File: src/rtl/sif_frame_gate_pkg.sv
// Shared types and constants for the sensor-interface frame gate.
package sif_frame_gate_pkg;

  // Frame gate states: waiting for a start of frame, forwarding one, or discarding the remainder.
  typedef enum logic [1:0] {
    StIdle = 2'd0,
    StPass = 2'd1,
    StDrop = 2'd2
  } gate_state_e;

  // Bit positions within the AXIS tuser field.
  localparam int unsigned TUSER_SOF_BIT   = 0;
  localparam int unsigned TUSER_TRUNC_BIT = 1;

  // Control portion of a FIFO entry; data and keep widths are set by the top-level parameters,
  // so the top wraps this in the full entry struct.
  typedef struct packed {
    logic last;
    logic sof;
    logic trunc;
  } entry_ctl_t;

  localparam int unsigned EntryCtlW = $bits(entry_ctl_t);

  // Saturating increment for the 16-bit dropped-frame counter.
  function automatic logic [15:0] sat_inc16(input logic [15:0] val);
    return (val == 16'hFFFF) ? val : val + 16'd1;
  endfunction

endpackage

File: src/rtl/sif_frame_gate_sync_fifo.sv
// Single-clock first-word-fall-through FIFO with occupancy output.
// Writes to a full FIFO and reads from an empty one are ignored.
module sif_sync_fifo #(
  parameter int unsigned Width = 8,
  parameter int unsigned Depth = 16,
  localparam int unsigned PtrW = $clog2(Depth),
  localparam int unsigned CntW = PtrW + 1
) (
  input  logic            clk_i,
  input  logic            rst_ni,
  input  logic            wr_en_i,
  input  logic [Width-1:0] wr_data_i,
  input  logic            rd_en_i,
  output logic            rd_valid_o,
  output logic [Width-1:0] rd_data_o,
  output logic [CntW-1:0] count_o
);

  logic [Width-1:0] mem_q [Depth];
  logic [PtrW-1:0]  wr_ptr_q, rd_ptr_q;
  logic [CntW-1:0]  count_q, count_d;
  logic             full, empty, push, pop;

  assign full  = (count_q == CntW'(Depth));
  assign empty = (count_q == '0);
  assign push  = wr_en_i && !full;
  assign pop   = rd_en_i && !empty;

  // Occupancy next state; simultaneous push and pop leave it unchanged.
  always_comb begin
    count_d = count_q;
    case ({push, pop})
      2'b10:   count_d = count_q + CntW'(1);
      2'b01:   count_d = count_q - CntW'(1);
      default: count_d = count_q;
    endcase
  end

  // Pointer and occupancy registers; depth is a power of two so pointers wrap naturally.
  always_ff @(posedge clk_i or negedge rst_ni) begin
    if (!rst_ni) begin
      wr_ptr_q <= '0;
      rd_ptr_q <= '0;
      count_q  <= '0;
    end else begin
      if (push) wr_ptr_q <= wr_ptr_q + PtrW'(1);
      if (pop)  rd_ptr_q <= rd_ptr_q + PtrW'(1);
      count_q <= count_d;
    end
  end

  // Storage array; contents need no reset because the read side is qualified by occupancy.
  always_ff @(posedge clk_i) begin
    if (push) mem_q[wr_ptr_q] <= wr_data_i;
  end

  assign rd_valid_o = !empty;
  assign rd_data_o  = mem_q[rd_ptr_q];
  assign count_o    = count_q;

endmodule

File: src/rtl/sif_frame_gate.sv
// Frame gate between a free-running sensor pixel stream and the AXIS sensor interface input.
// Frames are buffered in a small FIFO; when the FIFO is about to overflow the current line is
// closed with a truncation marker and the rest of the frame is discarded.
// Optional line-length checker enabled by defining SIF_FRAME_GATE_LINE_CHECK_EN.
module sif_frame_gate
  import sif_frame_gate_pkg::*;
#(
  parameter int unsigned DATA_W     = 64,
  parameter int unsigned KEEP_W     = 8,
  parameter int unsigned USER_W     = 2,
  parameter int unsigned FIFO_DEPTH = 16,
  parameter int unsigned LINE_LEN_W = 16
) (
  input  logic                  i_sif_clk,
  input  logic                  i_sif_rst_n,
  input  logic                  i_enable,
  input  logic                  i_pix_vld,
  input  logic [DATA_W-1:0]     i_pix_data,
  input  logic [KEEP_W-1:0]     i_pix_keep,
  input  logic                  i_pix_sof,
  input  logic                  i_pix_eol,
  input  logic                  i_pix_eof,
  input  logic [LINE_LEN_W-1:0] i_line_len,
  output logic                  o_sif_axis_tvalid,
  output logic                  o_sif_axis_tlast,
  output logic [DATA_W-1:0]     o_sif_axis_tdata,
  output logic [KEEP_W-1:0]     o_sif_axis_tkeep,
  output logic [USER_W-1:0]     o_sif_axis_tuser,
  input  logic                  i_sif_axis_tready,
  output logic                  o_frame_active,
  output logic                  o_overflow,
  output logic [15:0]           o_drop_cnt,
  output logic                  o_len_err
);

  localparam int unsigned EntryW = DATA_W + KEEP_W + EntryCtlW;
  localparam int unsigned CntW   = $clog2(FIFO_DEPTH) + 1;
  localparam logic [CntW-1:0] DepthCnt = CntW'(FIFO_DEPTH);
  // Highest occupancy at which a mid-frame beat may still be written; that write closes the line
  // as truncated so one slot always stays free.
  localparam logic [CntW-1:0] LimitCnt = CntW'(FIFO_DEPTH - 2);

  typedef struct packed {
    logic [DATA_W-1:0] data;
    logic [KEEP_W-1:0] keep;
    entry_ctl_t        ctl;
  } entry_t;

  logic [1:0]      rst_sync_q;
  logic            rst_n;
  gate_state_e     state_q, state_d;
  entry_t          wr_entry, rd_entry;
  logic [EntryW-1:0] rd_data;
  logic            wr_en, rd_valid;
  logic [CntW-1:0] fifo_count;
  logic            at_limit, start_blocked, beat_last;
  logic            overflow_d, overflow_q;
  logic [15:0]     drop_cnt_d, drop_cnt_q;

  // Reset synchroniser: assertion is immediate, release is aligned to the clock.
  always_ff @(posedge i_sif_clk or negedge i_sif_rst_n) begin
    if (!i_sif_rst_n) rst_sync_q <= 2'b00;
    else              rst_sync_q <= {rst_sync_q[0], 1'b1};
  end

  assign rst_n = rst_sync_q[1];

  assign at_limit      = (fifo_count == LimitCnt);
  assign start_blocked = (fifo_count > LimitCnt);
  assign beat_last     = i_pix_eol | i_pix_eof;

  // Gate FSM next state and FIFO write control.
  always_comb begin
    state_d            = state_q;
    wr_en              = 1'b0;
    overflow_d         = 1'b0;
    wr_entry.data      = i_pix_data;
    wr_entry.keep      = i_pix_keep;
    wr_entry.ctl.last  = beat_last;
    wr_entry.ctl.sof   = i_pix_sof;
    wr_entry.ctl.trunc = 1'b0;
    case (state_q)
      StIdle: begin
        if (i_pix_vld && i_pix_sof && i_enable) begin
          if (start_blocked) begin
            // No room for even one beat of the new frame: drop it whole.
            overflow_d = 1'b1;
            if (!i_pix_eof) state_d = StDrop;
          end else if (at_limit && !i_pix_eof) begin
            wr_en              = 1'b1;
            wr_entry.ctl.last  = 1'b1;
            wr_entry.ctl.trunc = 1'b1;
            overflow_d         = 1'b1;
            state_d            = StDrop;
          end else begin
            wr_en = 1'b1;
            if (!i_pix_eof) state_d = StPass;
          end
        end
      end
      StPass: begin
        if (i_pix_vld) begin
          wr_en = 1'b1;
          if (at_limit && !i_pix_eof) begin
            wr_entry.ctl.last  = 1'b1;
            wr_entry.ctl.trunc = 1'b1;
            overflow_d         = 1'b1;
            state_d            = StDrop;
          end else if (i_pix_eof) begin
            state_d = StIdle;
          end
        end
      end
      StDrop: begin
        if (i_pix_vld && i_pix_eof) state_d = StIdle;
      end
      default: state_d = StIdle;
    endcase
  end

  assign drop_cnt_d = overflow_d ? sat_inc16(drop_cnt_q) : drop_cnt_q;

  // State, overflow pulse and dropped-frame counter registers.
  always_ff @(posedge i_sif_clk or negedge rst_n) begin
    if (!rst_n) begin
      state_q    <= StIdle;
      overflow_q <= 1'b0;
      drop_cnt_q <= '0;
    end else begin
      state_q    <= state_d;
      overflow_q <= overflow_d;
      drop_cnt_q <= drop_cnt_d;
    end
  end

  sif_sync_fifo #(
    .Width (EntryW),
    .Depth (FIFO_DEPTH)
  ) u_fifo (
    .clk_i      (i_sif_clk),
    .rst_ni     (rst_n),
    .wr_en_i    (wr_en),
    .wr_data_i  (wr_entry),
    .rd_en_i    (i_sif_axis_tready),
    .rd_valid_o (rd_valid),
    .rd_data_o  (rd_data),
    .count_o    (fifo_count)
  );

  assign rd_entry = entry_t'(rd_data);

  // AXIS outputs; payload is forced to zero while nothing is queued.
  always_comb begin
    o_sif_axis_tvalid = rd_valid;
    o_sif_axis_tlast  = 1'b0;
    o_sif_axis_tdata  = '0;
    o_sif_axis_tkeep  = '0;
    o_sif_axis_tuser  = '0;
    if (rd_valid) begin
      o_sif_axis_tlast                  = rd_entry.ctl.last;
      o_sif_axis_tdata                  = rd_entry.data;
      o_sif_axis_tkeep                  = rd_entry.keep;
      o_sif_axis_tuser[TUSER_SOF_BIT]   = rd_entry.ctl.sof;
      o_sif_axis_tuser[TUSER_TRUNC_BIT] = rd_entry.ctl.trunc;
    end
  end

  assign o_frame_active = (state_q == StPass);
  assign o_overflow     = overflow_q;
  assign o_drop_cnt     = drop_cnt_q;

`ifdef SIF_FRAME_GATE_LINE_CHECK_EN
  logic [LINE_LEN_W-1:0] line_cnt_q, line_cnt_d, line_base;
  logic [LINE_LEN_W:0]   line_beats;
  logic                  len_err_d, len_err_q;

  // Per-line written-beat counter; flags lines whose length differs from i_line_len.
  always_comb begin
    line_cnt_d = line_cnt_q;
    len_err_d  = 1'b0;
    line_base  = wr_entry.ctl.sof ? '0 : line_cnt_q;
    line_beats = {1'b0, line_base} + (LINE_LEN_W + 1)'(1);
    if (wr_en) begin
      if (wr_entry.ctl.trunc) begin
        line_cnt_d = '0;
      end else if (beat_last) begin
        line_cnt_d = '0;
        if (line_beats != {1'b0, i_line_len}) len_err_d = 1'b1;
      end else if (&line_base) begin
        // Counter would wrap: hold it at its maximum.
        len_err_d  = 1'b1;
        line_cnt_d = line_base;
      end else begin
        line_cnt_d = line_beats[LINE_LEN_W-1:0];
      end
    end
  end

  // Line counter and error pulse registers.
  always_ff @(posedge i_sif_clk or negedge rst_n) begin
    if (!rst_n) begin
      line_cnt_q <= '0;
      len_err_q  <= 1'b0;
    end else begin
      line_cnt_q <= line_cnt_d;
      len_err_q  <= len_err_d;
    end
  end

  assign o_len_err = len_err_q;
`else
  logic unused_line_len;
  assign unused_line_len = ^i_line_len;
  assign o_len_err       = 1'b0;
`endif

  // A write must never land on a full FIFO.
  assert property (@(posedge i_sif_clk) disable iff (!rst_n) !(wr_en && fifo_count == DepthCnt));

endmodule

File: config.mk
export PLATFORM = asap7
export DESIGN_NAME = sif_frame_gate
export DESIGN_NICKNAME = d
export VERILOG_FILES = /design/src/rtl/sif_frame_gate_pkg.sv /design/src/rtl/sif_frame_gate_sync_fifo.sv /design/src/rtl/sif_frame_gate.sv
export SDC_FILE = /design/constraint.sdc
export NUM_CORES = 1
export LEC_CHECK = 0
export ABC_AREA = 1
export ABC_CLOCK_PERIOD_IN_PS = 695
export BUFFER_PORTS_ARGS = -buffer_cell BUFx2_ASAP7_75t_R
export CAP_MARGIN = 20
export CORE_AREA = 1 1 45.3 45.5
export CORNER = BC
export DETAILED_ROUTE_END_ITERATION = 12
export DIE_AREA = 0 0 46.3 46.5
export GPL_TIMING_DRIVEN = 0
export PLACE_DENSITY = 0.68
export SLEW_MARGIN = 0
export SYNTH_ARGS = -nofsm -noshare
export SYNTH_HDL_FRONTEND = slang
export SYNTH_HIERARCHICAL = 1
export SYNTH_MINIMUM_KEEP_SIZE = 0
export SYNTH_SLANG_ARGS = --single-unit
export TNS_END_PERCENT = 20
File: constraint.sdc
# times in ps, capacitances in fF
create_clock -name i_sif_clk -period 695 [get_ports i_sif_clk]
set_input_delay 34.75 -clock i_sif_clk [delete_from_list [all_inputs] [get_ports i_sif_clk]]
set_output_delay 34.75 -clock i_sif_clk [all_outputs]
set_load 5 [all_outputs]
==> results.toml, run 1 <==
[grt]
grt_remaining_overflow = 0
grt_max_degree = 33
first_global_vias = 62710
grt_usage_pct = 18.05
grt_pass1_wl_mm = 44.94

[logic_synthesis]
yosysSeqAreaShare_pct = 37.29
synth.avg_cell_area_um2 = 0.1222
synth_top_area_share_pct = 35.96
synth_top_flop_cell = "DFFHQNx1"
syn_inst = 7960
synthDistinctLibCells = 37
synth_area_leaders = "DFFHQNx1, NOR2x1, AOI21x1"
yosys_register_bits = 1234
yosys.area.top_type = "DFFHQNx1"
netlist_area_um2 = 973.0
ys_async_sr_fraction_pct = 2.755
synth_warnings = 33

[clocking]
cts_sinks = 1234
clk_latency_ps = 80
clk_pin_slew_ps = 15
clockBufferDepth = 3
cts_resized = 0
cts_inserted_buffers = 67
cts_root_buf = "BUFx16f"
post-cts-setup-buffers = 0
htreeDepth = 3
cts_tree = "built"

[critical_path]
r2r-end = "u_fifo/count_o[3]"
ff2ff_setup_slack_ps = 285
cp_data_arrival_time_ps = 394
path_max_fanout = 10
required_ps = 660
worst_r2r_path_depth = 18
start_kind = "flip-flop"
path_class = "reg2out"
endpoint_kind = "output port"
worstReg2RegStart = "u_fifo/count_o[3]"

[timing]
tightest_slew_ps = 127.7
hold_viol = 0
fmax_mhz = 2335
drv_slew = 0
min_period_over_period_pct = 61.63
slew_headroom_pct = 60.10
rsz0062_at_grt = "false"
finalSetupTns_ps = 0
fin_skew_ps = 9.557
setup_viol = 0
period_needed_ps = 428.3

[min_path]
holdPathStages = 5
min_to = "u_fifo/mem_q[7][35]"
hp-class = "in2reg"
hp-start = "i_pix_data[24]"

[cells_and_area]
layout.cells.non_filler = 8924
syn_to_final_growth_pct = 8.190
final_layout_size_suffix_gt1_share_pct = 23.58
num_antenna_cells = 0
final_area_um2 = 1053
final_nets = 8563
layout_commonest_cell = "NOR2x1"
layout_common_cells = "NOR2x1, DFFHQNx1, AOI21x1, BUFx2, INVx1"

[pwr]
pwr_density_cell_nw_per_um2 = 16520
vdd_ir_drop_max_mv = 6.593
p_leak_nw = 617.3

[routing]
m2Wirelength_mm = 11.26
vias = 74530
top_layer_used = "M7"
dr.first_iter.drc_count = 1057
first_pass_iters = 5
wirelength_mm = 33.33
vias_per_cell = 8.351
antenna_left = 0
wl_m4_mm = 4.844
post_drt_wl_per_cell_um = 3.735
wl_m3_mm = 15.74
drc = 0

[run]
maxCapViolCount = 0

[outcome]
status = "complete, no violations"

[place]
globalplace.congestion = 0.6301
placed_cells = 8505
portBuffers = 101
dp_hpwl_mm = 23.09
place_area_um2 = 993.8

[die]
die_y_um = 46.50
num_rows = 164
initial_core_util_pct = 49.69
io_pins = 191
core_um2 = 1958
die_area_um2 = 2153
die_w_um = 46.30
## cell type report
type / count / area [µm²]
clock inverters: 12 / 1.254
repair buffers: 403 / 29.57
fillers: 10380 / 905.7
clock buffers: 105 / 35.43
flip-flops and latches: 1234 / 362.8
well taps: 411 / 11.98
inverters: 979 / 42.95
plain buffers: 731 / 57.30
multi-input cells: 5013 / 509.8
tie cells: 36 / 1.575
## critical path: stages, from the launching register on
cell         delay (ps)
DFFASRHQNx1          39
BUFx2                18
BUFx2                23
BUFx2                31
BUFx2                45
BUFx2                44
OAI21x1              26
AOI21x1              11
OAI21x1              12
OAI21x1              12
AND2x2               15
BUFx2                19
## report_power, final
part           switching, mW  internal, mW
Sequential             0.620          4.80
Combinational           6.11          3.33
Clock                   1.02          1.51
Total                   7.75          9.64
## Yosys cell counts, types with 5 or more instances
master       instances
NOR2x2               6
OAI21x1            477
BUFx4f              35
AND2x2             102
XOR2x2              13
AOI21x1           1068
INVx1              970
BUFx3               63
BUFx6f              15
DFFHQNx1          1200
NAND3x2              5
BUFx5                8
OA21x2             605
AOI221x1            61
AO31x2               9
INVx2                9
NOR2x1            1550
DFFASRHQNx1         34
AOI22x1             88
AND3x1               8
AO21x1             253
NAND2x1            744
BUFx2              606
NAND3x1              6
## how the worst max path moves through the flow
stage,startpoint,endpoint,slack (ps),depth (start not counted)
3_3_place_gp,u_fifo/count_o[3],u_fifo/count_o[3],290,18
3_5_place_dp,u_fifo/count_o[3],u_fifo/count_o[3],287,18
4_1_cts,u_fifo/rd_ptr_q[0],o_sif_axis_tdata[22],258,11
6_report,u_fifo/rd_ptr_q[0],o_sif_axis_tdata[21],267,11
5_1_grt,u_fifo/rd_ptr_q[0],o_sif_axis_tdata[22],254,11
2_1_floorplan,u_fifo/count_o[3],u_fifo/count_o[3],316,18
## state kept, by name (all words and copies together), names as in the netlist
signal           flops
u_fifo/rd_ptr_q      4
u_fifo/count_o       5
rst_sync_q           2
u_fifo/mem_q      1200
o_drop_cnt          16
state_q              2
o_overflow           1
u_fifo/wr_ptr_q      4
## routing by layer
layer,up-vias,track usage [%]
M2,41890,39.84
M1,25990,-
M7,-,0.2618
M4,606,6.967
M3,5989,36.29
M6,17,0.07431
M5,29,4.909
## logic make-up after synthesis
group	after synthesis	share of synthesized area (%)
buffers and inverters	1710	10.30
XOR/XNOR	14	0.2308
flip-flops	1234	37.29
AND/OR/NAND/NOR	2432	22.10
other	3	0.01349
AO/OA/AOI/OAI	2565	30.02
adder cells (fa/ha/maj)	2	0.04196
## stage by stage
stage          hold slack, ps  worst slack (ps)  power [mW]  utilization (%)
2_1_floorplan           17.85             316.2       12.80                -
3_3_place_gp            27.99             290.3       14.64            50.75
3_5_place_dp            28.17             286.6       14.71            50.75
4_1_cts                0.1328             258.1       17.21            53.74
5_1_grt                 7.463             253.5       17.70            53.75
6_report                13.03             266.7       17.39            53.75
## repair_timing
item / 4_1_cts / 5_1_grt
hold buffers: 301 / 0
hold endpoints to repair: 787 / 0
endpoints found under the setup margin: 0 / 0
Note: power is estimated with default switching activity, not from simulation.
==> run 2, diff against run 1 <==
Settings changed: ABC_CLOCK_PERIOD_IN_PS 695 to 434.
Clock period 695 ps to 434 ps, I/O delays scaled along.
==> run 2 against run 1 <==
  * Utilization increased by 0.63 points
  * Worst hold slack improved by 0.33 ps
  * Register-to-register slack got worse by 250 ps
  * Critical endpoint unchanged
  * Largest cell class unchanged
  * Design area increased by 1.2%
  * Sequential cell count unchanged
  * Critical path type unchanged
  * Largest power group unchanged
  * Critical path depth unchanged
  * Combinational power increased by 62%
==> results.toml, run 2 (same netlist as run 1, synthesis figures left out) <==
[routing]
wl_m4_mm = 4.823
first_pass_iters = 5
wirelength_mm = 33.14
m2Wirelength_mm = 11.17
post_drt_wl_per_cell_um = 3.645
vias = 74830
wl_m3_mm = 15.66
dr.first_iter.drc_count = 1040
antenna_left = 0
drc = 0
vias_per_cell = 8.232

[critical_path]
required_ps = 412
endpoint_kind = "output port"
cp_data_arrival_time_ps = 394
path_max_fanout = 10
worst_r2r_path_depth = 17
path_class = "reg2out"
worstReg2RegStart = "u_fifo/count_o[3]"
ff2ff_setup_slack_ps = 30
r2r-end = "u_fifo/mem_q[9][69]"
start_kind = "flip-flop"

[clocking]
htreeDepth = 3
cts_resized = 0
cts_tree = "built"
clockBufferDepth = 3
clk_pin_slew_ps = 18
cts_root_buf = "BUFx16f"
clk_latency_ps = 79
cts_sinks = 1234
cts_inserted_buffers = 67

[timing]
min_period_over_period_pct = 95.78
fin_skew_ps = 9.196
period_needed_ps = 415.7
hold_viol = 0
final.setup.worst_slack_ps = 18.33
slew_headroom_pct = 57.24
fmax_mhz = 2406
tightest_slew_ps = 136.8
finalSetupTns_ps = 0
drv_slew = 0
hold_slack_ps = 13.36
rsz0062_at_grt = "false"
setup_viol = 0

[cells_and_area]
fillers = 10400
num_antenna_cells = 0
layout_commonest_cell = "NOR2x1"
syn_to_final_growth_pct = 9.451
final_layout_size_suffix_gt1_share_pct = 25.05
multi_input_area_um2 = 509.8
top_register = "u_fifo/mem_q"
largest_reg_flops = 1200
final_nets = 8730
seq_area_um2 = 362.8
layout_common_cells = "NOR2x1, DFFHQNx1, BUFx2, AOI21x1, INVx1"

[pwr]
pwr_density_cell_nw_per_um2 = 26280
swShare_pct = 44.46
p_clk_share_pct = 14.5
p_leak_nw = 625.1
combPwrFrac_pct = 54.5
power.share.sequential_pct = 31.0
p_sw_mw = 12.44
vdd_ir_drop_max_mv = 10.59
p_int_mw = 15.55

[grt]
grt_pass1_wl_mm = 44.88
grt_usage_pct = 17.96
grt_remaining_overflow = 0
first_global_vias = 63650
grt_max_degree = 33

[die]
die_area_um2 = 2153
core_um2 = 1958
io_pins = 191
die_y_um = 46.50
die_w_um = 46.30
initial_core_util_pct = 49.69
num_rows = 164

[place]
portBuffers = 101
dp_hpwl_mm = 23.09
dpl_worst_slack_ps = 25.61
globalplace.congestion = 0.6301

[min_path]
hp-class = "in2reg"
holdPathStages = 7
hp-start = "i_pix_data[34]"
min_to = "u_fifo/mem_q[10][45]"

[run]
maxCapViolCount = 0

[outcome]
status = "complete, no violations"
-- run 2: worst max path at each step --
stage,startpoint,slack [ps],cells past startpoint,endpoint
after floorplan,u_fifo/count_o[3],55,18,u_fifo/count_o[3]
after global placement,u_fifo/count_o[3],29,18,u_fifo/count_o[3]
after detailed placement,u_fifo/count_o[3],26,18,u_fifo/count_o[3]
after CTS,u_fifo/rd_ptr_q[0],10,11,o_sif_axis_tdata[22]
after global routing,u_fifo/rd_ptr_q[0],6,11,o_sif_axis_tdata[22]
final,u_fifo/rd_ptr_q[0],18,11,o_sif_axis_tdata[21]
-- run 2: timing repair --
action	in CTS	in global routing
endpoints found under the hold margin	1195	0
setup endpoints to repair	0	1
hold buffers	465	0
setup buffers	0	3
-- run 2: metrics by stage --
stage | util [%] | instance area (µm²) | power (mW) | std cells
6_report | 54.38 | 1065 | 27.99 | 9091
4_1_cts | 54.35 | 1064 | 27.70 | 9087
5_1_grt | 54.38 | 1065 | 28.51 | 9091
2_1_floorplan | - | 974.4 | 20.50 | 7993
3_5_place_dp | 50.75 | 993.8 | 23.56 | 8505
3_3_place_gp | 50.75 | 993.8 | 23.44 | 8505
-- run 2: cell type report --
| type | instances | share of cell area, % |
|---|---|---|
| plain buffers | 731 | 5.380 |
| clock buffers | 105 | 3.327 |
| multi-input cells | 5013 | 47.87 |
| repair buffers | 570 | 3.929 |
| flip-flops and latches | 1234 | 34.07 |
| clock inverters | 12 | 0.1177 |
| well taps | 411 | 1.125 |
| tie cells | 36 | 0.1479 |
| inverters | 979 | 4.033 |
-- run 2: worst max-delay path: stages, from the launching register on --
cell and delay [ps]:
DFFASRHQNx1 39, BUFx2 18, BUFx2 23, BUFx2 31, BUFx2 45, BUFx2 44, OAI21x1 26, AOI21x1 11
OAI21x1 12, OAI21x1 12, AND2x2 15, BUFx2 19
-- run 2: power by group through the flow --
stage                     combinational, mW  sequential (mW)  clock, mW
after global placement                 14.6             8.81          0
final                                  15.3             8.67       4.06
after detailed placement               14.7             8.82          0
after CTS                              15.0             8.67       4.04
after floorplan                        11.8             8.74          0
after global routing                   15.6             8.74       4.15
-- run 2: layer usage --
layer	share of wire (%)	global-route usage [%]
M5	4.2	4.912
M3	47	36.21
M7	0.21	0.2618
M6	0.075	0.07431
M4	15	7.011
M2	34	39.45
==> run 3, diff against run 2 <==
--- a/config.mk
+++ b/config.mk
@@ -10,10 +10,10 @@
 export BUFFER_PORTS_ARGS = -buffer_cell BUFx2_ASAP7_75t_R
 export CAP_MARGIN = 20
-export CORE_AREA = 1 1 45.3 45.5
+export CORE_AREA = 1 1 53.9 54.1
 export CORNER = BC
 export DETAILED_ROUTE_END_ITERATION = 12
-export DIE_AREA = 0 0 46.3 46.5
+export DIE_AREA = 0 0 54.9 55.1
 export GPL_TIMING_DRIVEN = 0
-export PLACE_DENSITY = 0.68
+export SETUP_SLACK_MARGIN = 40.0
 export SLEW_MARGIN = 0
 export SYNTH_ARGS = -nofsm -noshare
--- a/constraint.sdc
+++ b/constraint.sdc
@@ -3,3 +3,3 @@
 set_input_delay 21.7 -clock i_sif_clk [delete_from_list [all_inputs] [get_ports i_sif_clk]]
 set_output_delay 21.7 -clock i_sif_clk [all_outputs]
-set_load 5 [all_outputs]
+set_load 1 [all_outputs]
==> run 3 against run 2 <==
  * Worst hold slack gained 0.98 ps
  * Utilization shrank 16 points
  * Register-to-register slack gained 16 ps
  * Final cell count grew 1.8%
  * Setup slack gained 23 ps
  * Fmax grew 5.9%
  * Via count grew 0.38%
  * Count of clock-buffer cells in the layout shrank 1
  * Critical endpoint is now o_sif_axis_tdata[20]
==> results.toml, run 3 (same netlist as run 1, synthesis figures left out) <==
[outcome]
status = "complete, no violations"

[cells_and_area]
syn_to_final_growth_pct = 9.956
top_register = "u_fifo/mem_q"
final_nets = 8714
num_antenna_cells = 0
layout_common_cells = "NOR2x1, DFFHQNx1, BUFx2, AOI21x1, INVx1"
largest_reg_flops = 1200
final_layout_size_suffix_gt1_share_pct = 24.93
layout_commonest_cell = "NOR2x1"

[routing]
vias_per_cell = 8.115
first_pass_iters = 4
antenna_left = 0
wl_m3_mm = 17.08
wl_m4_mm = 4.263
m2Wirelength_mm = 12.82
wirelength_mm = 35.16
post_drt_wl_per_cell_um = 3.798
dr.first_iter.drc_count = 999
top_layer_used = "M6"
drc = 0
vias = 75120

[grt]
grt_max_degree = 33
grt_remaining_overflow = 0
grt_usage_pct = 13.45
grt_pass1_wl_mm = 46.80
first_global_vias = 63100

[pwr]
p_leak_nw = 624.7
vdd_ir_drop_max_mv = 11.33
pwr_density_cell_nw_per_um2 = 25820

[die]
io_pins = 191
die_y_um = 55.10
initial_core_util_pct = 34.78
num_rows = 196
core_um2 = 2798
die_area_um2 = 3025
die_w_um = 54.90

[timing]
rsz0062_at_grt = "true"
hold_slack_ps = 14.34
slew_headroom_pct = 60.81
min_period_over_period_pct = 90.40
tightest_slew_ps = 125.4
fmax_mhz = 2549
hold_viol = 0
drv_slew = 0
period_needed_ps = 392.3
finalSetupTns_ps = 0
setup_viol = 0
fin_skew_ps = 13.29

[critical_path]
path_max_fanout = 10
cp_data_arrival_time_ps = 371
endpoint_kind = "output port"
start_kind = "flip-flop"
path_class = "reg2out"
required_ps = 412

[clocking]
cts_inserted_buffers = 69
clk_latency_ps = 85
cts_sinks = 1234
clockBufferDepth = 3
cts_tree = "built"
htreeDepth = 3
cts_root_buf = "BUFx16f"
clk_pin_slew_ps = 16

[min_path]
hp-class = "in2reg"

[place]
portBuffers = 101
globalplace.congestion = 0.6158
dp_hpwl_mm = 24.68

[run]
maxCapViolCount = 0
==> run 3: changes by cell type in the layout (fill, tap and decap cells not counted), sizes merged <==
cell,delta
BUF,-19
CKINVDC,+1
INV,+5
==> run 3: cell type report <==
class                   instances  area, µm²
clock buffers                 104      34.88
well taps                     590      17.20
fillers                     14000       1728
tie cells                      36      1.575
repair buffers                552      40.53
inverters                     979      42.95
clock inverters                18      2.202
multi-input cells            5013      509.9
plain buffers                 731      57.85
flip-flops and latches       1234      362.8
==> run 3: path summary, 6_finish.rpt <==
check	startpoint	end	slack (ps)	cells past startpoint
worst max-delay path	u_fifo/rd_ptr_q[1]	o_sif_axis_tdata[20]	42	8
worst min-delay path	i_pix_data[61]	u_fifo/mem_q[11][72]	14	7
worst max register to register	u_fifo/count_o[1]	u_fifo/mem_q[0][54]	46	15
worst min register to register	rst_sync_q[0]	rst_sync_q[1]	31	1
max in group asynchronous	rst_sync_q[1]	u_fifo/rd_ptr_q[2]	305	2
min in group asynchronous	i_sif_rst_n	rst_sync_q[0]	15	9
==> run 3: report_power, final <==
group,switching [mW],internal [mW],total (mW)
Clock,1.68,2.40,4.07
Sequential,0.991,7.68,8.67
Combinational,9.48,5.40,14.9
Total,12.1,15.5,27.6
==> run 3: per-stage QoR <==
| step | cells | util [%] | worst slack, ps | instance area [µm²] | power [mW] |
|---|---|---|---|---|---|
| 2_1_floorplan | 7993 | - | 55.24 | 974.4 | 20.00 |
| 3_3_place_gp | 8684 | 35.71 | 27.14 | 999.0 | 23.19 |
| 3_5_place_dp | 8684 | 35.71 | 25.29 | 999.0 | 23.29 |
| 4_1_cts | 9251 | 38.21 | 24.66 | 1069 | 27.41 |
| 5_1_grt | 9257 | 38.24 | 32.50 | 1070 | 28.21 |
| 6_report | 9257 | 38.24 | 41.67 | 1070 | 27.63 |
==> run 3: what timing repair did <==
action / in CTS / in global routing
endpoints found under the hold margin: 1205 / 0
hold buffers: 443 / 0
setup buffers: 2 / 5
setup endpoints to repair: 76 / 138
gates resized for setup: 20 / 12
pin swaps: 0 / 1
==> run 3: worst max-delay path, stage by stage, from the launching register on <==
cell         delay [ps]
DFFASRHQNx1          39
BUFx2                28
BUFx2                36
BUFx2                35
BUFx2                44
AOI221x1             34
OAI21x1              21
AND2x2               18
BUFx2                13
==> run 3: metal layers <==
layer / track usage [%] / vias up
M2: 30.02 / 43090
M7: 0 / -
M3: 27.93 / 5237
M5: 2.521 / 6
M6: 0.05039 / 0
M4: 4.935 / 485
M1: - / 26300
